`src/rtl/alu_pkg.sv`:
```
// Shared op-codes and FSM state encoding for the multicycle ALU.
// ALU_Control uses the same op-code constants.
package alu_pkg;

    localparam logic [3:0] OP_AND  = 4'b0000;
    localparam logic [3:0] OP_OR   = 4'b0001;
    localparam logic [3:0] OP_ADD  = 4'b0010;
    localparam logic [3:0] OP_EQ   = 4'b0011;
    localparam logic [3:0] OP_SLL  = 4'b0100;
    localparam logic [3:0] OP_SRL  = 4'b0101;
    localparam logic [3:0] OP_NA6  = 4'b0110;
    localparam logic [3:0] OP_SRA  = 4'b0111;
    localparam logic [3:0] OP_XOR  = 4'b1000;
    localparam logic [3:0] OP_NOR  = 4'b1001;
    localparam logic [3:0] OP_SUB  = 4'b1010;
    localparam logic [3:0] OP_NAB  = 4'b1011;
    localparam logic [3:0] OP_GE   = 4'b1100;
    localparam logic [3:0] OP_GEU  = 4'b1101;
    localparam logic [3:0] OP_LT   = 4'b1110;
    localparam logic [3:0] OP_LTU  = 4'b1111;

    typedef enum logic [1:0] {
        ST_IDLE  = 2'd0,
        ST_SHIFT = 2'd1,
        ST_DONE  = 2'd2
    } alu_state_e;

    function automatic logic is_shift_op(input logic [3:0] op);
        return (op == OP_SLL) || (op == OP_SRL) || (op == OP_SRA);
    endfunction

endpackage

```
`src/rtl/alu_comb.sv`:
```
// Single-cycle ALU decode for every non-shift op-code.
// Shift codes and undefined codes yield zero here.
module alu_comb
    import alu_pkg::*;
#(
    parameter int DATA_WIDTH = 32
) (
    input  logic [3:0]            op,
    input  logic [DATA_WIDTH-1:0] a,
    input  logic [DATA_WIDTH-1:0] b,
    output logic [DATA_WIDTH-1:0] result
);

    localparam logic [DATA_WIDTH-1:0] ONE  = {{(DATA_WIDTH-1){1'b0}}, 1'b1};
    localparam logic [DATA_WIDTH-1:0] ZERO = '0;

    // Pure combinational op decode; comparisons produce 0 or 1.
    always_comb begin
        result = ZERO;
        unique case (op)
            OP_AND: result = a & b;
            OP_OR:  result = a | b;
            OP_ADD: result = a + b;
            OP_EQ:  result = (a == b) ? ONE : ZERO;
            OP_XOR: result = a ^ b;
            OP_NOR: result = ~(a | b);
            OP_SUB: result = a - b;
            OP_GE:  result = ($signed(a) >= $signed(b)) ? ONE : ZERO;
            OP_GEU: result = (a >= b) ? ONE : ZERO;
            OP_LT:  result = ($signed(a) < $signed(b)) ? ONE : ZERO;
            OP_LTU: result = (a < b) ? ONE : ZERO;
            default: result = ZERO;
        endcase
    end

endmodule

```
`src/rtl/multicycle_alu.sv`:
```
// Multicycle ALU: single-cycle ops finish in one cycle, shifts
// move one bit position per cycle through a working register.
module multicycle_alu
    import alu_pkg::*;
#(
    parameter int DATA_WIDTH = 32
) (
    input  logic                  clk,
    input  logic                  rst,
    input  logic                  start_i,
    input  logic [3:0]            ALU_OP_i,
    input  logic [DATA_WIDTH-1:0] SRC_A_i,
    input  logic [DATA_WIDTH-1:0] SRC_B_i,
    output logic                  busy_o,
    output logic                  done_o,
    output logic [DATA_WIDTH-1:0] ALU_RESULT_o,
    output logic                  ZERO_o
);

    alu_state_e            state;
    logic [3:0]            shift_op;
    logic [DATA_WIDTH-1:0] work;
    logic [4:0]            cnt;
    logic [DATA_WIDTH-1:0] comb_result;
    logic [DATA_WIDTH-1:0] shift_next;
    logic [4:0]            shamt;

    assign shamt = SRC_B_i[4:0];

    alu_comb #(
        .DATA_WIDTH(DATA_WIDTH)
    ) u_alu_comb (
        .op     (ALU_OP_i),
        .a      (SRC_A_i),
        .b      (SRC_B_i),
        .result (comb_result)
    );

    // One-bit step of the shift in progress; SRA replicates the sign bit.
    always_comb begin
        shift_next = work;
        unique case (shift_op)
            OP_SLL:  shift_next = work << 1;
            OP_SRL:  shift_next = work >> 1;
            OP_SRA:  shift_next = {work[DATA_WIDTH-1], work[DATA_WIDTH-1:1]};
            default: shift_next = work;
        endcase
    end

    // Control FSM with working shift register, counter and result register.
    always_ff @(posedge clk) begin
        if (rst) begin
            state        <= ST_IDLE;
            shift_op     <= OP_AND;
            work         <= '0;
            cnt          <= '0;
            ALU_RESULT_o <= '0;
        end else begin
            unique case (state)
                ST_IDLE: begin
                    if (start_i) begin
                        if (is_shift_op(ALU_OP_i) && (shamt != 5'd0)) begin
                            shift_op <= ALU_OP_i;
                            work     <= SRC_A_i;
                            cnt      <= shamt;
                            state    <= ST_SHIFT;
                        end else if (is_shift_op(ALU_OP_i)) begin
                            ALU_RESULT_o <= SRC_A_i;
                            state        <= ST_DONE;
                        end else begin
                            ALU_RESULT_o <= comb_result;
                            state        <= ST_DONE;
                        end
                    end
                end
                ST_SHIFT: begin
                    work <= shift_next;
                    cnt  <= cnt - 5'd1;
                    if (cnt == 5'd1) begin
                        ALU_RESULT_o <= shift_next;
                        state        <= ST_DONE;
                    end
                end
                ST_DONE: begin
                    state <= ST_IDLE;
                end
                default: begin
                    state <= ST_IDLE;
                end
            endcase
        end
    end

    assign busy_o = (state != ST_IDLE);
    assign done_o = (state == ST_DONE);
    assign ZERO_o = (ALU_RESULT_o == '0);

endmodule
```
`config.mk`:
```
export PLATFORM = ihp-sg13g2
export DESIGN_NAME = multicycle_alu
export DESIGN_NICKNAME = d
export VERILOG_FILES = /design/src/rtl/alu_pkg.sv /design/src/rtl/alu_comb.sv /design/src/rtl/multicycle_alu.sv
export SDC_FILE = /design/constraint.sdc
export NUM_CORES = 1
export LEC_CHECK = 0
export ABC_CLOCK_PERIOD_IN_PS = 2300
export BUFFER_PORTS_ARGS = -buffer_cell sg13g2_buf_2
export CORE_UTILIZATION = 55
export DETAILED_ROUTE_END_ITERATION = 8
export GPL_ROUTABILITY_DRIVEN = 0
export GPL_TIMING_DRIVEN = 0
export PLACE_DENSITY = 0.77
export SYNTH_ARGS = -nofsm -noshare
export SYNTH_HDL_FRONTEND = slang
export SYNTH_SLANG_ARGS = --single-unit
```
`constraint.sdc`:
```
create_clock -name clk -period 2.3 [get_ports clk]
set_input_delay 0.46 -clock clk [delete_from_list [all_inputs] [get_ports clk]]
set_output_delay 0.46 -clock clk [all_outputs]
set_load 0.02 [all_outputs]
```
==> results by group, run 1 <==
Status
  • Outcome: complete, but fails checks
  • Failing checks: max-fanout violations, negative setup slack

Critical path
  • Worst Setup End Kind: flip-flop
  • Crit Path Class: in2reg
  • Critical Path Source Type: primary input
  • CP Max Fanout: 8
  • Critical Path AT: approximately 2.5 ns
  • Buf/Inv on CP: 6
  • Max incr delay on CP: 0.22 ns
  • Crit path from: ALU_OP_i[2]
  • Critical path, cell by cell: buf_1, inv_1, nand2_2, buf_1, buf_1, buf_1, buf_2, o21ai_1, o21ai_1, a221oi_1, nand3b_1, a22oi_1, nor2_1
  • Register-to-Register Path Depth: 12
  • Worst flop-to-flop path startpoint: state[0]
  • R2R Setup Slk: 0.05 ns
  • Required time of the critical path: 2.47 ns
  • R2r endpoint: ALU_RESULT_o[18]
  • Crit-path most repeated cell: buf_1
  • Slowest-stage cell, CP: buf_1
  • CP top delay family: buffers and inverters

STA
  • Final period utilization: 101.5%
  • Final setup viols: 1
  • Tightest Pin Transition: 0.6528 ns
  • Final setup margin: -0.03410 ns
  • Sum of negative setup slack: -0.03410 ns
  • Fin. max-slew vios: 0
  • Pins over their fanout limit: 1
  • Worst clock skew: around 0.0091 ns
  • Peak Freq: between 400 and 500 MHz
  • Fin crit period: 2.334 ns
  • Slew Limit Headroom: 73.96%
  • Final hold violations: 0

Placed design
  • Hpwl dp: 51330 microns
  • Buffers added on ports: 58
  • DP Cell Count: 1863
  • Post-place setup slack: -0.8074 ns

Die
  • Die Wd: 217 microns
  • Rows: 47
  • I/O Pins: 106
  • Die area: 47090 sq um
  • Initial cell density of the core: 56.52%
  • Die Ht: 217 microns
  • Core Footprint: roughly 32000 sq um
  • Tap cells: 0

Power
  • Total power: 4.939 mW
  • Peak VDD IR: 7.178 mV
  • Leakage: 758.3 nW
  • Cell Pwr Density: 225.5 nW/um^2

GRT
  • First-pass GRT wire length: between 90000 and 100000 microns
  • Number of global-route vias before repair: 12680
  • Initial antenna violation count: 0
  • Largest net degree at the start of global routing: 17
  • GRT Total Usage: 17.12%
  • GR Overflow Total: 0

CTS
  • Cts hold-fix bufs: 0
  • Worst skew pair latency: 0.30 ns
  • Clk slew on worst S/H paths: 0.03 ns
  • CTS H-tree lvls: 4
  • Inserted Clock Buffers: 17
  • Maximum clock path buffer count: 2
  • CTS root buf: buf_8
  • CTS tree: done
  • Clock sinks: 75

Routing
  • Wl on Metal2: 25220 microns
  • Detail Route Antenna Nets: 0
  • Pre-antenna DRT Iters: 5
  • DR vias/cell: 7.254
  • Routed wl Metal3: around 28000 microns
  • Iter 0 DRT Violations: 1789
  • Vias: roughly 14000
  • Per-cell routed wire length: 32.45 microns
  • DR DRC count: 0
  • WL Metal4: around 9000 microns
  • Top sig layer: Metal5
  • Post-Route WL: 63350 microns

Logic synthesis
  • Top cell type by total area after synthesis: dfrbpq_1
  • Syn Inst Count: roughly 1600
  • Avg Inst Size Synth: 11.39 sq um
  • Area contributors post-synth: dfrbpq_1, o21ai_1, nor2_1
  • Synth Warn #: 1
  • Seq cells post-synth: 75
  • Sequential cell area fraction in the yosys report: 20.17%
  • Synth cell types: 37
  • Post-Syn Area: 18220 sq um
  • Top cell type's share of synthesized area: 20.17%

Min path
  • Hold_sp: shift_op[2]
  • Hold WC Path Type: reg2reg
  • Hold Path Stages: 2
  • Hold Path End: shift_op[2]

Finish
  • Post-Layout Cell Count: 1952
  • Ant diodes: 0
  • Fraction of layout cells with a size suffix above 1: 11.17%
  • Final core occ: 67.93%
  • Nets@finish: 2020
  • Area delta synth->final: 20.20%

Flow run
  • Max_cap viols: 0
[per-stage QoR]
stage          hold slack, ns  cell area [sq um]
2_1_floorplan          0.2845              18760
3_3_place_gp           0.2980              19280
3_5_place_dp           0.3005              20240
4_1_cts                0.3088              21260
5_1_grt                0.3344              21900
6_report               0.3050              21900
[where the power goes]
part	internal (mW)	total, mW	switching [mW]
logic	0.575	1.52	0.940
registers	1.88	1.93	0.0551
clock network	1.05	1.49	0.445
[layout make-up]
class                   count  area, sq um
clock buffers              17        749.3
tie cells                  75        544.3
multi-input cells        1295        12490
repair buffers            259         2292
inverters                  61        346.6
flip-flops and latches     75         3674
fillers                  1765        10340
clock inverters             5        27.22
plain buffers             165         1776
[registers in the layout, indices dropped and copies added, names as in the netlist]
name / flops
ALU_RESULT_o: 32
work: 32
cnt: 5
shift_op: 4
state: 2
[synthesized netlist by cell type, drive strengths merged]
cell,n
nor2,224
o21ai,207
buf,167
a21oi,148
nand2,135
a22oi,93
nor3,87
dfrbpq,75
inv,61
a221oi,54
nand3,54
nor2b,42
a21o,36
nand2b,32
xor2,31
xnor2,22
nor4,20
or2,18
nand4,16
and2,15
mux2,15
nand3b,15
and3,12
or3,10
or4,6
and4,3
tiehi,1
[placed cells by master (no fill, tap or decap), drive strengths merged, types with 32 or more instances in the layout]
master,instances
a21o,36
a21oi,148
a221oi,54
a22oi,93
buf,441
dfrbpq,75
inv,66
nand2,135
nand2b,32
nand3,54
nor2,224
nor2b,42
nor3,87
o21ai,207
tiehi,75
[kinds of logic after synthesis]
group / count (synthesis) / synth area share [%]
flip-flops: 75 / 20.17
other: 1 / 0.03984
XOR/XNOR: 53 / 4.224
AO/OA/AOI/OAI: 538 / 30.03
multiplexers: 15 / 1.494
buffers and inverters: 228 / 11.63
AND/OR/NAND/NOR: 689 / 32.40
[tightest hold or removal path, delay by kind of cell (launching register included)]
kind	cells	cell delay, ns
compound gates	1	0.05
buf+inv	1	0.04
flops	1	0.17
[how the worst max path moves through the flow]
| stage | depth (start not counted) | slack (ns) | end |
|---|---|---|---|
| finish | 13 | -0.03 | ALU_RESULT_o[12] |
| global route | 14 | -0.11 | ALU_RESULT_o[23] |
| CTS | 14 | 0.002 | ALU_RESULT_o[19] |
| detailed placement | 14 | -0.81 | ALU_RESULT_o[19] |
| global placement | 10 | -0.35 | ALU_RESULT_o[19] |
| floorplan | 15 | 0.22 | ALU_RESULT_o[31] |
[metal layers]
layer   up-vias  GRT usage, %
Metal1     6336             -
Metal2     6289         39.23
Metal3     1373         27.78
Metal4      162         2.299
Metal5        -        0.5272
[repair_timing]
item | 4_1_cts | 5_1_grt
endpoints found under the setup margin | 27 | 28
resized for setup | 29 | 58
pin swaps | 18 | 58
setup buffers | 22 | 48
No activity file was read; power rests on OpenSTA's default activity.
==> inputs of run 2 (changes only) <==
--- a/config.mk
+++ b/config.mk
@@ -5,7 +5,7 @@
 export SDC_FILE = /design/constraint.sdc
 export NUM_CORES = 1
 export LEC_CHECK = 0
-export ABC_CLOCK_PERIOD_IN_PS = 2300
+export ABC_CLOCK_PERIOD_IN_PS = 2200
 export BUFFER_PORTS_ARGS = -buffer_cell sg13g2_buf_2
 export CORE_UTILIZATION = 55
 export DETAILED_ROUTE_END_ITERATION = 8
==> constraint.sdc (replaced) <==
create_clock -name clk -period 2.2 [get_ports clk]
set_input_delay 0.44 -clock clk [delete_from_list [all_inputs] [get_ports clk]]
set_output_delay 0.44 -clock clk [all_outputs]
set_load 0.1 [all_outputs]
==> run 2 against run 1 <==
Compared with the run above: count of clock-buffer cells in the layout unchanged; non-clock buffer count grew 40; first-iteration DRC count up 7.7%; combinational power grew 19%; clock skew about the same; largest power group unchanged; register-to-register slack improved by 0.04 ns; utilization is 2.1 points higher; final cell count is 2.0% higher; the flow still finishes with violations (max-fanout violations, negative setup slack); critical path type unchanged; sequential power is 5% higher.
==> results by group, run 2 (synthesis results as in run 1) <==
Finish
  • Register Area: 3674 sq um
  • Area delta synth->final: 23.86%
  • Ant diodes: 0
  • Most frequent cells in the layout: buf_1, nor2_1, o21ai_1
  • Fraction of layout cells with a size suffix above 1: roughly an eighth
  • FILL cells: 1699
  • Area occupied by multi-input gates: 12610 sq um
  • Largest regs: ALU_RESULT_o (32), work (32), cnt (5)
  • Finished Cell Area: 22570 sq um
  • Most common cell after layout, fill and taps aside: buf_1
  • Nets@finish: roughly 2000

CTS
  • CTS H-tree lvls: 4
  • Inserted Clock Buffers: 17
  • Maximum clock path buffer count: 2
  • Worst skew pair latency: around 0.30 ns
  • Cts hold-fix bufs: 0
  • Clock sinks: 75
  • CTS tree: done
  • CTS root buf: buf_8
  • Clk slew on worst S/H paths: around 0.030 ns

Critical path
  • R2R Setup Slk: 0.09 ns
  • Critical Path Source Type: primary input
  • Worst Setup End Kind: flip-flop
  • Critical Path AT: about 2.5 ns
  • Crit Path Class: in2reg
  • Required time of the critical path: around 2.4 ns
  • CP Max Fanout: 8

STA
  • Peak Freq: around 440 MHz
  • Pins over their fanout limit: 1
  • Final setup viols: 6
  • Worst clock skew: 0.009260 ns
  • Final Hold Slack: 0.3048 ns
  • Slew Limit Headroom: 82.36%
  • Final hold violations: 0
  • Fin. max-slew vios: 0
  • Final period utilization: 104.0%
  • Fin crit period: 2.287 ns
  • Sum of negative setup slack: -0.3351 ns
  • Tightest Pin Transition: approximately 0.44 ns
  • Final setup margin: -0.08736 ns
  • RSZ-0062 raised after global routing: true

Power
  • Seq pwr share: between 30% and 40%
  • Cell Pwr Density: 239.0 nW/um^2
  • Peak VDD IR: roughly 7.6 mV
  • Clock share of power: 28.9%
  • Comb power frac: between 30% and 40%
  • Sw Ratio: between 30% and 40%
  • Psw: around 1.7 mW
  • Total power: 5.394 mW
  • Int Power: 3.699 mW
  • Leakage: 732.4 nW

Placed design
  • Post-place setup slack: -0.8874 ns
  • Buffers added on ports: 58
  • Dpl cell area: ~20000 sq um
  • Hpwl dp: 51330 microns

Die
  • Die area: 47090 sq um
  • Initial cell density of the core: 56.52%
  • Rows: 47
  • Core Footprint: ~32000 sq um
  • Die Ht: around 220 microns
  • Tap cells: 0
  • Die Wd: 217 microns
  • I/O Pins: 106

Status
  • Failing checks: max-fanout violations, negative setup slack
  • Outcome: complete, but fails checks

GRT
  • GRT Total Usage: 17.34%
  • Largest net degree at the start of global routing: 17
  • Number of global-route vias before repair: 12830
  • GR Overflow Total: 0
  • Initial antenna violation count: 0
  • First-pass GRT wire length: 93240 microns

Min path
  • Hold WC Path Type: reg2reg

Routing
  • DR vias/cell: roughly 7.2
  • DR DRC count: 0
  • Pre-antenna DRT Iters: 5
  • Post-Route WL: 65150 microns
  • Vias: 14440
  • Detail Route Antenna Nets: 0
  • Per-cell routed wire length: 32.70 microns
  • Iter 0 DRT Violations: between 1500 and 2000

Flow run
  • Max_cap viols: 0
-- run 2: cell types whose count changed in the layout (fill, tap and decap cells not counted), moves of 4 or more --
| cell | delta |
|---|---|
| buf_1 | +28 |
| nor3_1 | -4 |
| buf_8 | +5 |
| nor4_1 | -4 |
| buf_2 | -6 |
| nand2_1 | -4 |
| buf_4 | +10 |
| nor4_2 | +4 |
| nor3_2 | +4 |
| nand2_2 | +4 |
-- run 2: layout make-up --
class	instances	area share, %
multi-input cells	1295	55.87
flip-flops and latches	75	16.28
repair buffers	299	12.54
plain buffers	165	7.912
clock buffers	17	3.321
tie cells	75	2.412
inverters	61	1.544
clock inverters	5	0.1206
-- run 2: power groups by stage --
stage | clock network, mW | registers, mW | logic, mW
final | 1.56 | 2.02 | 1.81
after global routing | 1.62 | 2.03 | 1.92
after CTS | 1.57 | 2.02 | 1.64
after detailed placement | 0 | 2.03 | 1.59
after global placement | 0 | 2.03 | 1.49
after floorplan | 0 | 2.17 | 0.963
-- run 2: through the flow --
| stage | util, % | cells |
|---|---|---|
| floorplan | - | 1673 |
| global placement | 59.82 | 1731 |
| detailed placement | 62.79 | 1863 |
| CTS | 66.80 | 1931 |
| global route | 70.00 | 1992 |
| finish | 70.00 | 1992 |
-- run 2: repair_timing --
item | CTS | global route
gates resized for setup | 45 | 99
pin swaps | 34 | 76
setup endpoints to repair | 30 | 31
setup buffers | 48 | 68
-- run 2: worst paths after layout --
path,startpoint,end,depth (start not counted)
hold reg to reg,shift_op[2],shift_op[2],2
setup / recovery,SRC_B_i[2],ALU_RESULT_o[22],17
setup reg to reg,shift_op[3],ALU_RESULT_o[15],12
hold / removal,shift_op[2],shift_op[2],2
-- run 2: worst max-delay path, stage by stage --
cell and delay (ns):
buf_8 0.06, buf_4 0.11, nand2b_1 0.11, and3_1 0.13, a221oi_1 0.15, buf_2 0.12
nor2_2 0.05, o21ai_1 0.09, buf_2 0.13, buf_1 0.10, a21oi_2 0.07, a221oi_1 0.25
buf_1 0.13, or3_2 0.10, a221oi_1 0.07, o21ai_1 0.19, a21o_1 0.16
-- run 2: per-layer routing --
metal / wire length (microns) / GRT usage, % / vias up
Metal5: 1555 / 0.5272 / -
Metal4: 10240 / 3.025 / 135
Metal3: 28050 / 27.92 / 1425
Metal2: 25310 / 39.34 / 6460
Metal1: - / - / 6418
==> inputs of run 3 (changes only) <==
--- a/config.mk
+++ b/config.mk
@@ -12,6 +12,7 @@
 export GPL_ROUTABILITY_DRIVEN = 0
 export GPL_TIMING_DRIVEN = 0
 export PLACE_DENSITY = 0.77
+export SETUP_SLACK_MARGIN = 0.02
 export SYNTH_ARGS = -nofsm -noshare
 export SYNTH_HDL_FRONTEND = slang
 export SYNTH_SLANG_ARGS = --single-unit
==> run 3 against run 2 <==
Compared with the run above: count of clock-buffer cells in the layout unchanged; global-route usage barely moved; total power grew 0.10%; critical endpoint is now ALU_RESULT_o[15]; hold slack about the same; non-clock buffer count rose by 4; the flow still finishes with violations (max-fanout violations, negative setup slack); critical path type unchanged; wire length about the same.
==> results by group, run 3 (synthesis results as in run 1) <==
STA
  • Worst clock skew: 0.008080 ns
  • Final hold violations: 0
  • Pins over their fanout limit: 1
  • Fin crit period: 2.266 ns
  • Tightest Pin Transition: ~0.43 ns
  • Sum of negative setup slack: -0.2133 ns
  • Fin. max-slew vios: 0
  • RSZ-0062 raised after global routing: true
  • Slew Limit Headroom: 82.99%
  • Final setup viols: 5
  • Peak Freq: between 400 and 500 MHz
  • Final setup margin: -0.06594 ns
  • Final period utilization: 103.0%

Critical path
  • CP Max Fanout: 8
  • Critical Path Source Type: primary input
  • Critical Path AT: between 2 and 2.5 ns
  • Max incr delay on CP: 0.25 ns
  • Worst Setup End Kind: flip-flop
  • Required time of the critical path: around 2.4 ns
  • Crit-path most repeated cell: a221oi_1
  • Crit Path Class: in2reg
  • Critical path, cell by cell: buf_8, buf_4, nand2b_2, and3_1, a221oi_1, buf_2, a221oi_1, or3_1, a221oi_1, buf_1, a21oi_2, o21ai_1, mux2_1, o21ai_1, a21oi_1
  • Slowest-stage cell, CP: o21ai_1

Routing
  • Per-cell routed wire length: 32.63 microns
  • Wl on Metal2: 25760 microns
  • Post-Route WL: 65130 microns
  • Detail Route Antenna Nets: 0
  • WL Metal4: 9832 microns
  • Iter 0 DRT Violations: between 1500 and 2000
  • Pre-antenna DRT Iters: 5
  • DR DRC count: 0
  • DR vias/cell: between 7 and 8
  • Routed wl Metal3: 28130 microns
  • Vias: 14480

Die
  • Tap cells: 0
  • Die Ht: between 200 and 250 microns
  • Die Wd: 217 microns
  • Die area: 47090 sq um
  • Core Footprint: ~32000 sq um
  • Rows: 47
  • I/O Pins: 106
  • Initial cell density of the core: a little under three fifths

GRT
  • GRT Total Usage: 17.33%
  • Largest net degree at the start of global routing: 17
  • First-pass GRT wire length: 93240 microns
  • Initial antenna violation count: 0
  • GR Overflow Total: 0
  • Grt Metal2 use: 39.39%
  • Number of global-route vias before repair: 12830
  • GR Metal3 Demand/Resource: 27.79%
  • GRT busiest layer: Metal2
  • Metal4 global-route usage: 2.969%

Finish
  • Most frequent cells in the layout: buf_1, nor2_1, o21ai_1
  • Nets@finish: 2064
  • Fraction of layout cells with a size suffix above 1: 13.08%
  • Area delta synth->final: 24.13%
  • FILL cells: 1682
  • Largest regs: ALU_RESULT_o (32), work (32), cnt (5)
  • Most common cell after layout, fill and taps aside: buf_1
  • Ant diodes: 0

CTS
  • Maximum clock path buffer count: 2
  • Clk slew on worst S/H paths: around 0.030 ns
  • CTS root buf: buf_8
  • CTS tree: done
  • Cts hold-fix bufs: 0
  • Inserted Clock Buffers: 17
  • Worst skew pair latency: roughly 0.30 ns
  • Clock sinks: 75
  • CTS H-tree lvls: 4

Placed design
  • Buffers added on ports: 58
  • Post-place setup slack: -0.8874 ns
  • Hpwl dp: ~51000 microns

Flow run
  • Max_cap viols: 0

Status
  • Failing checks: max-fanout violations, negative setup slack
  • Outcome: complete, but fails checks

Power
  • Peak VDD IR: 7.570 mV
  • Leakage: roughly 740 nW
  • Cell Pwr Density: 238.8 nW/um^2

Min path
  • Hold WC Path Type: reg2reg
## run 3: final cells by class
cell class | instances | area [sq um] | share of cell area, %
inverter | 61 | 348.4 | 1.540
clock buffer | 17 | 749.3 | 3.314
multi-input combinational | 1295 | 12610 | 55.75
sequential | 75 | 3674 | 16.25
buffer | 165 | 1789 | 7.911
tie | 75 | 544.3 | 2.407
timing repair buffer | 303 | 2874 | 12.71
clock inverter | 5 | 27.22 | 0.1203
## run 3: repair_timing
item,4_1_cts,5_1_grt
setup buffers,51,69
gates resized for setup,49,110
endpoints found under the setup margin,38,37
pin swaps,36,77
## run 3: critical path: cells and delay by family
kind                   cells  cell delay (ns)
multiplexers               1             0.20
AND/OR/NAND/NOR            3             0.47
AO/OA/AOI/OAI              7             0.91
buffers and inverters      4             0.40
## run 3: final timing paths
check	start	endpoint	slack, ns	cells after the start
setup / recovery	SRC_A_i[3]	ALU_RESULT_o[15]	-0.07	15
hold / removal	shift_op[2]	shift_op[2]	0.31	2
setup reg to reg	shift_op[3]	ALU_RESULT_o[15]	0.11	12
hold reg to reg	shift_op[2]	shift_op[2]	0.31	2
## run 3: layer usage
layer   vias to the layer above  part of all wire, %
Metal1                     6433                    -
Metal2                     6468                   40
Metal3                     1435                   43
Metal4                      141                   15
Metal5                        -                  2.2
## run 3: power breakdown
part	internal [mW]	switching [mW]
clock network	1.09	0.463
registers	1.96	0.0583
logic	0.650	1.17
## run 3: per-stage QoR
step | instance area, sq um | hold WS [ns] | power [mW] | util [%] | std cells
2_1_floorplan | 18760 | 0.2845 | 3.137 | - | 1673
3_3_place_gp | 19280 | 0.2980 | 3.525 | 59.82 | 1731
3_5_place_dp | 20240 | 0.3005 | 3.620 | 62.79 | 1863
4_1_cts | 21580 | 0.3088 | 5.224 | 66.94 | 1934
5_1_grt | 22610 | 0.3267 | 5.573 | 70.16 | 1996
6_report | 22610 | 0.3050 | 5.400 | 70.16 | 1996
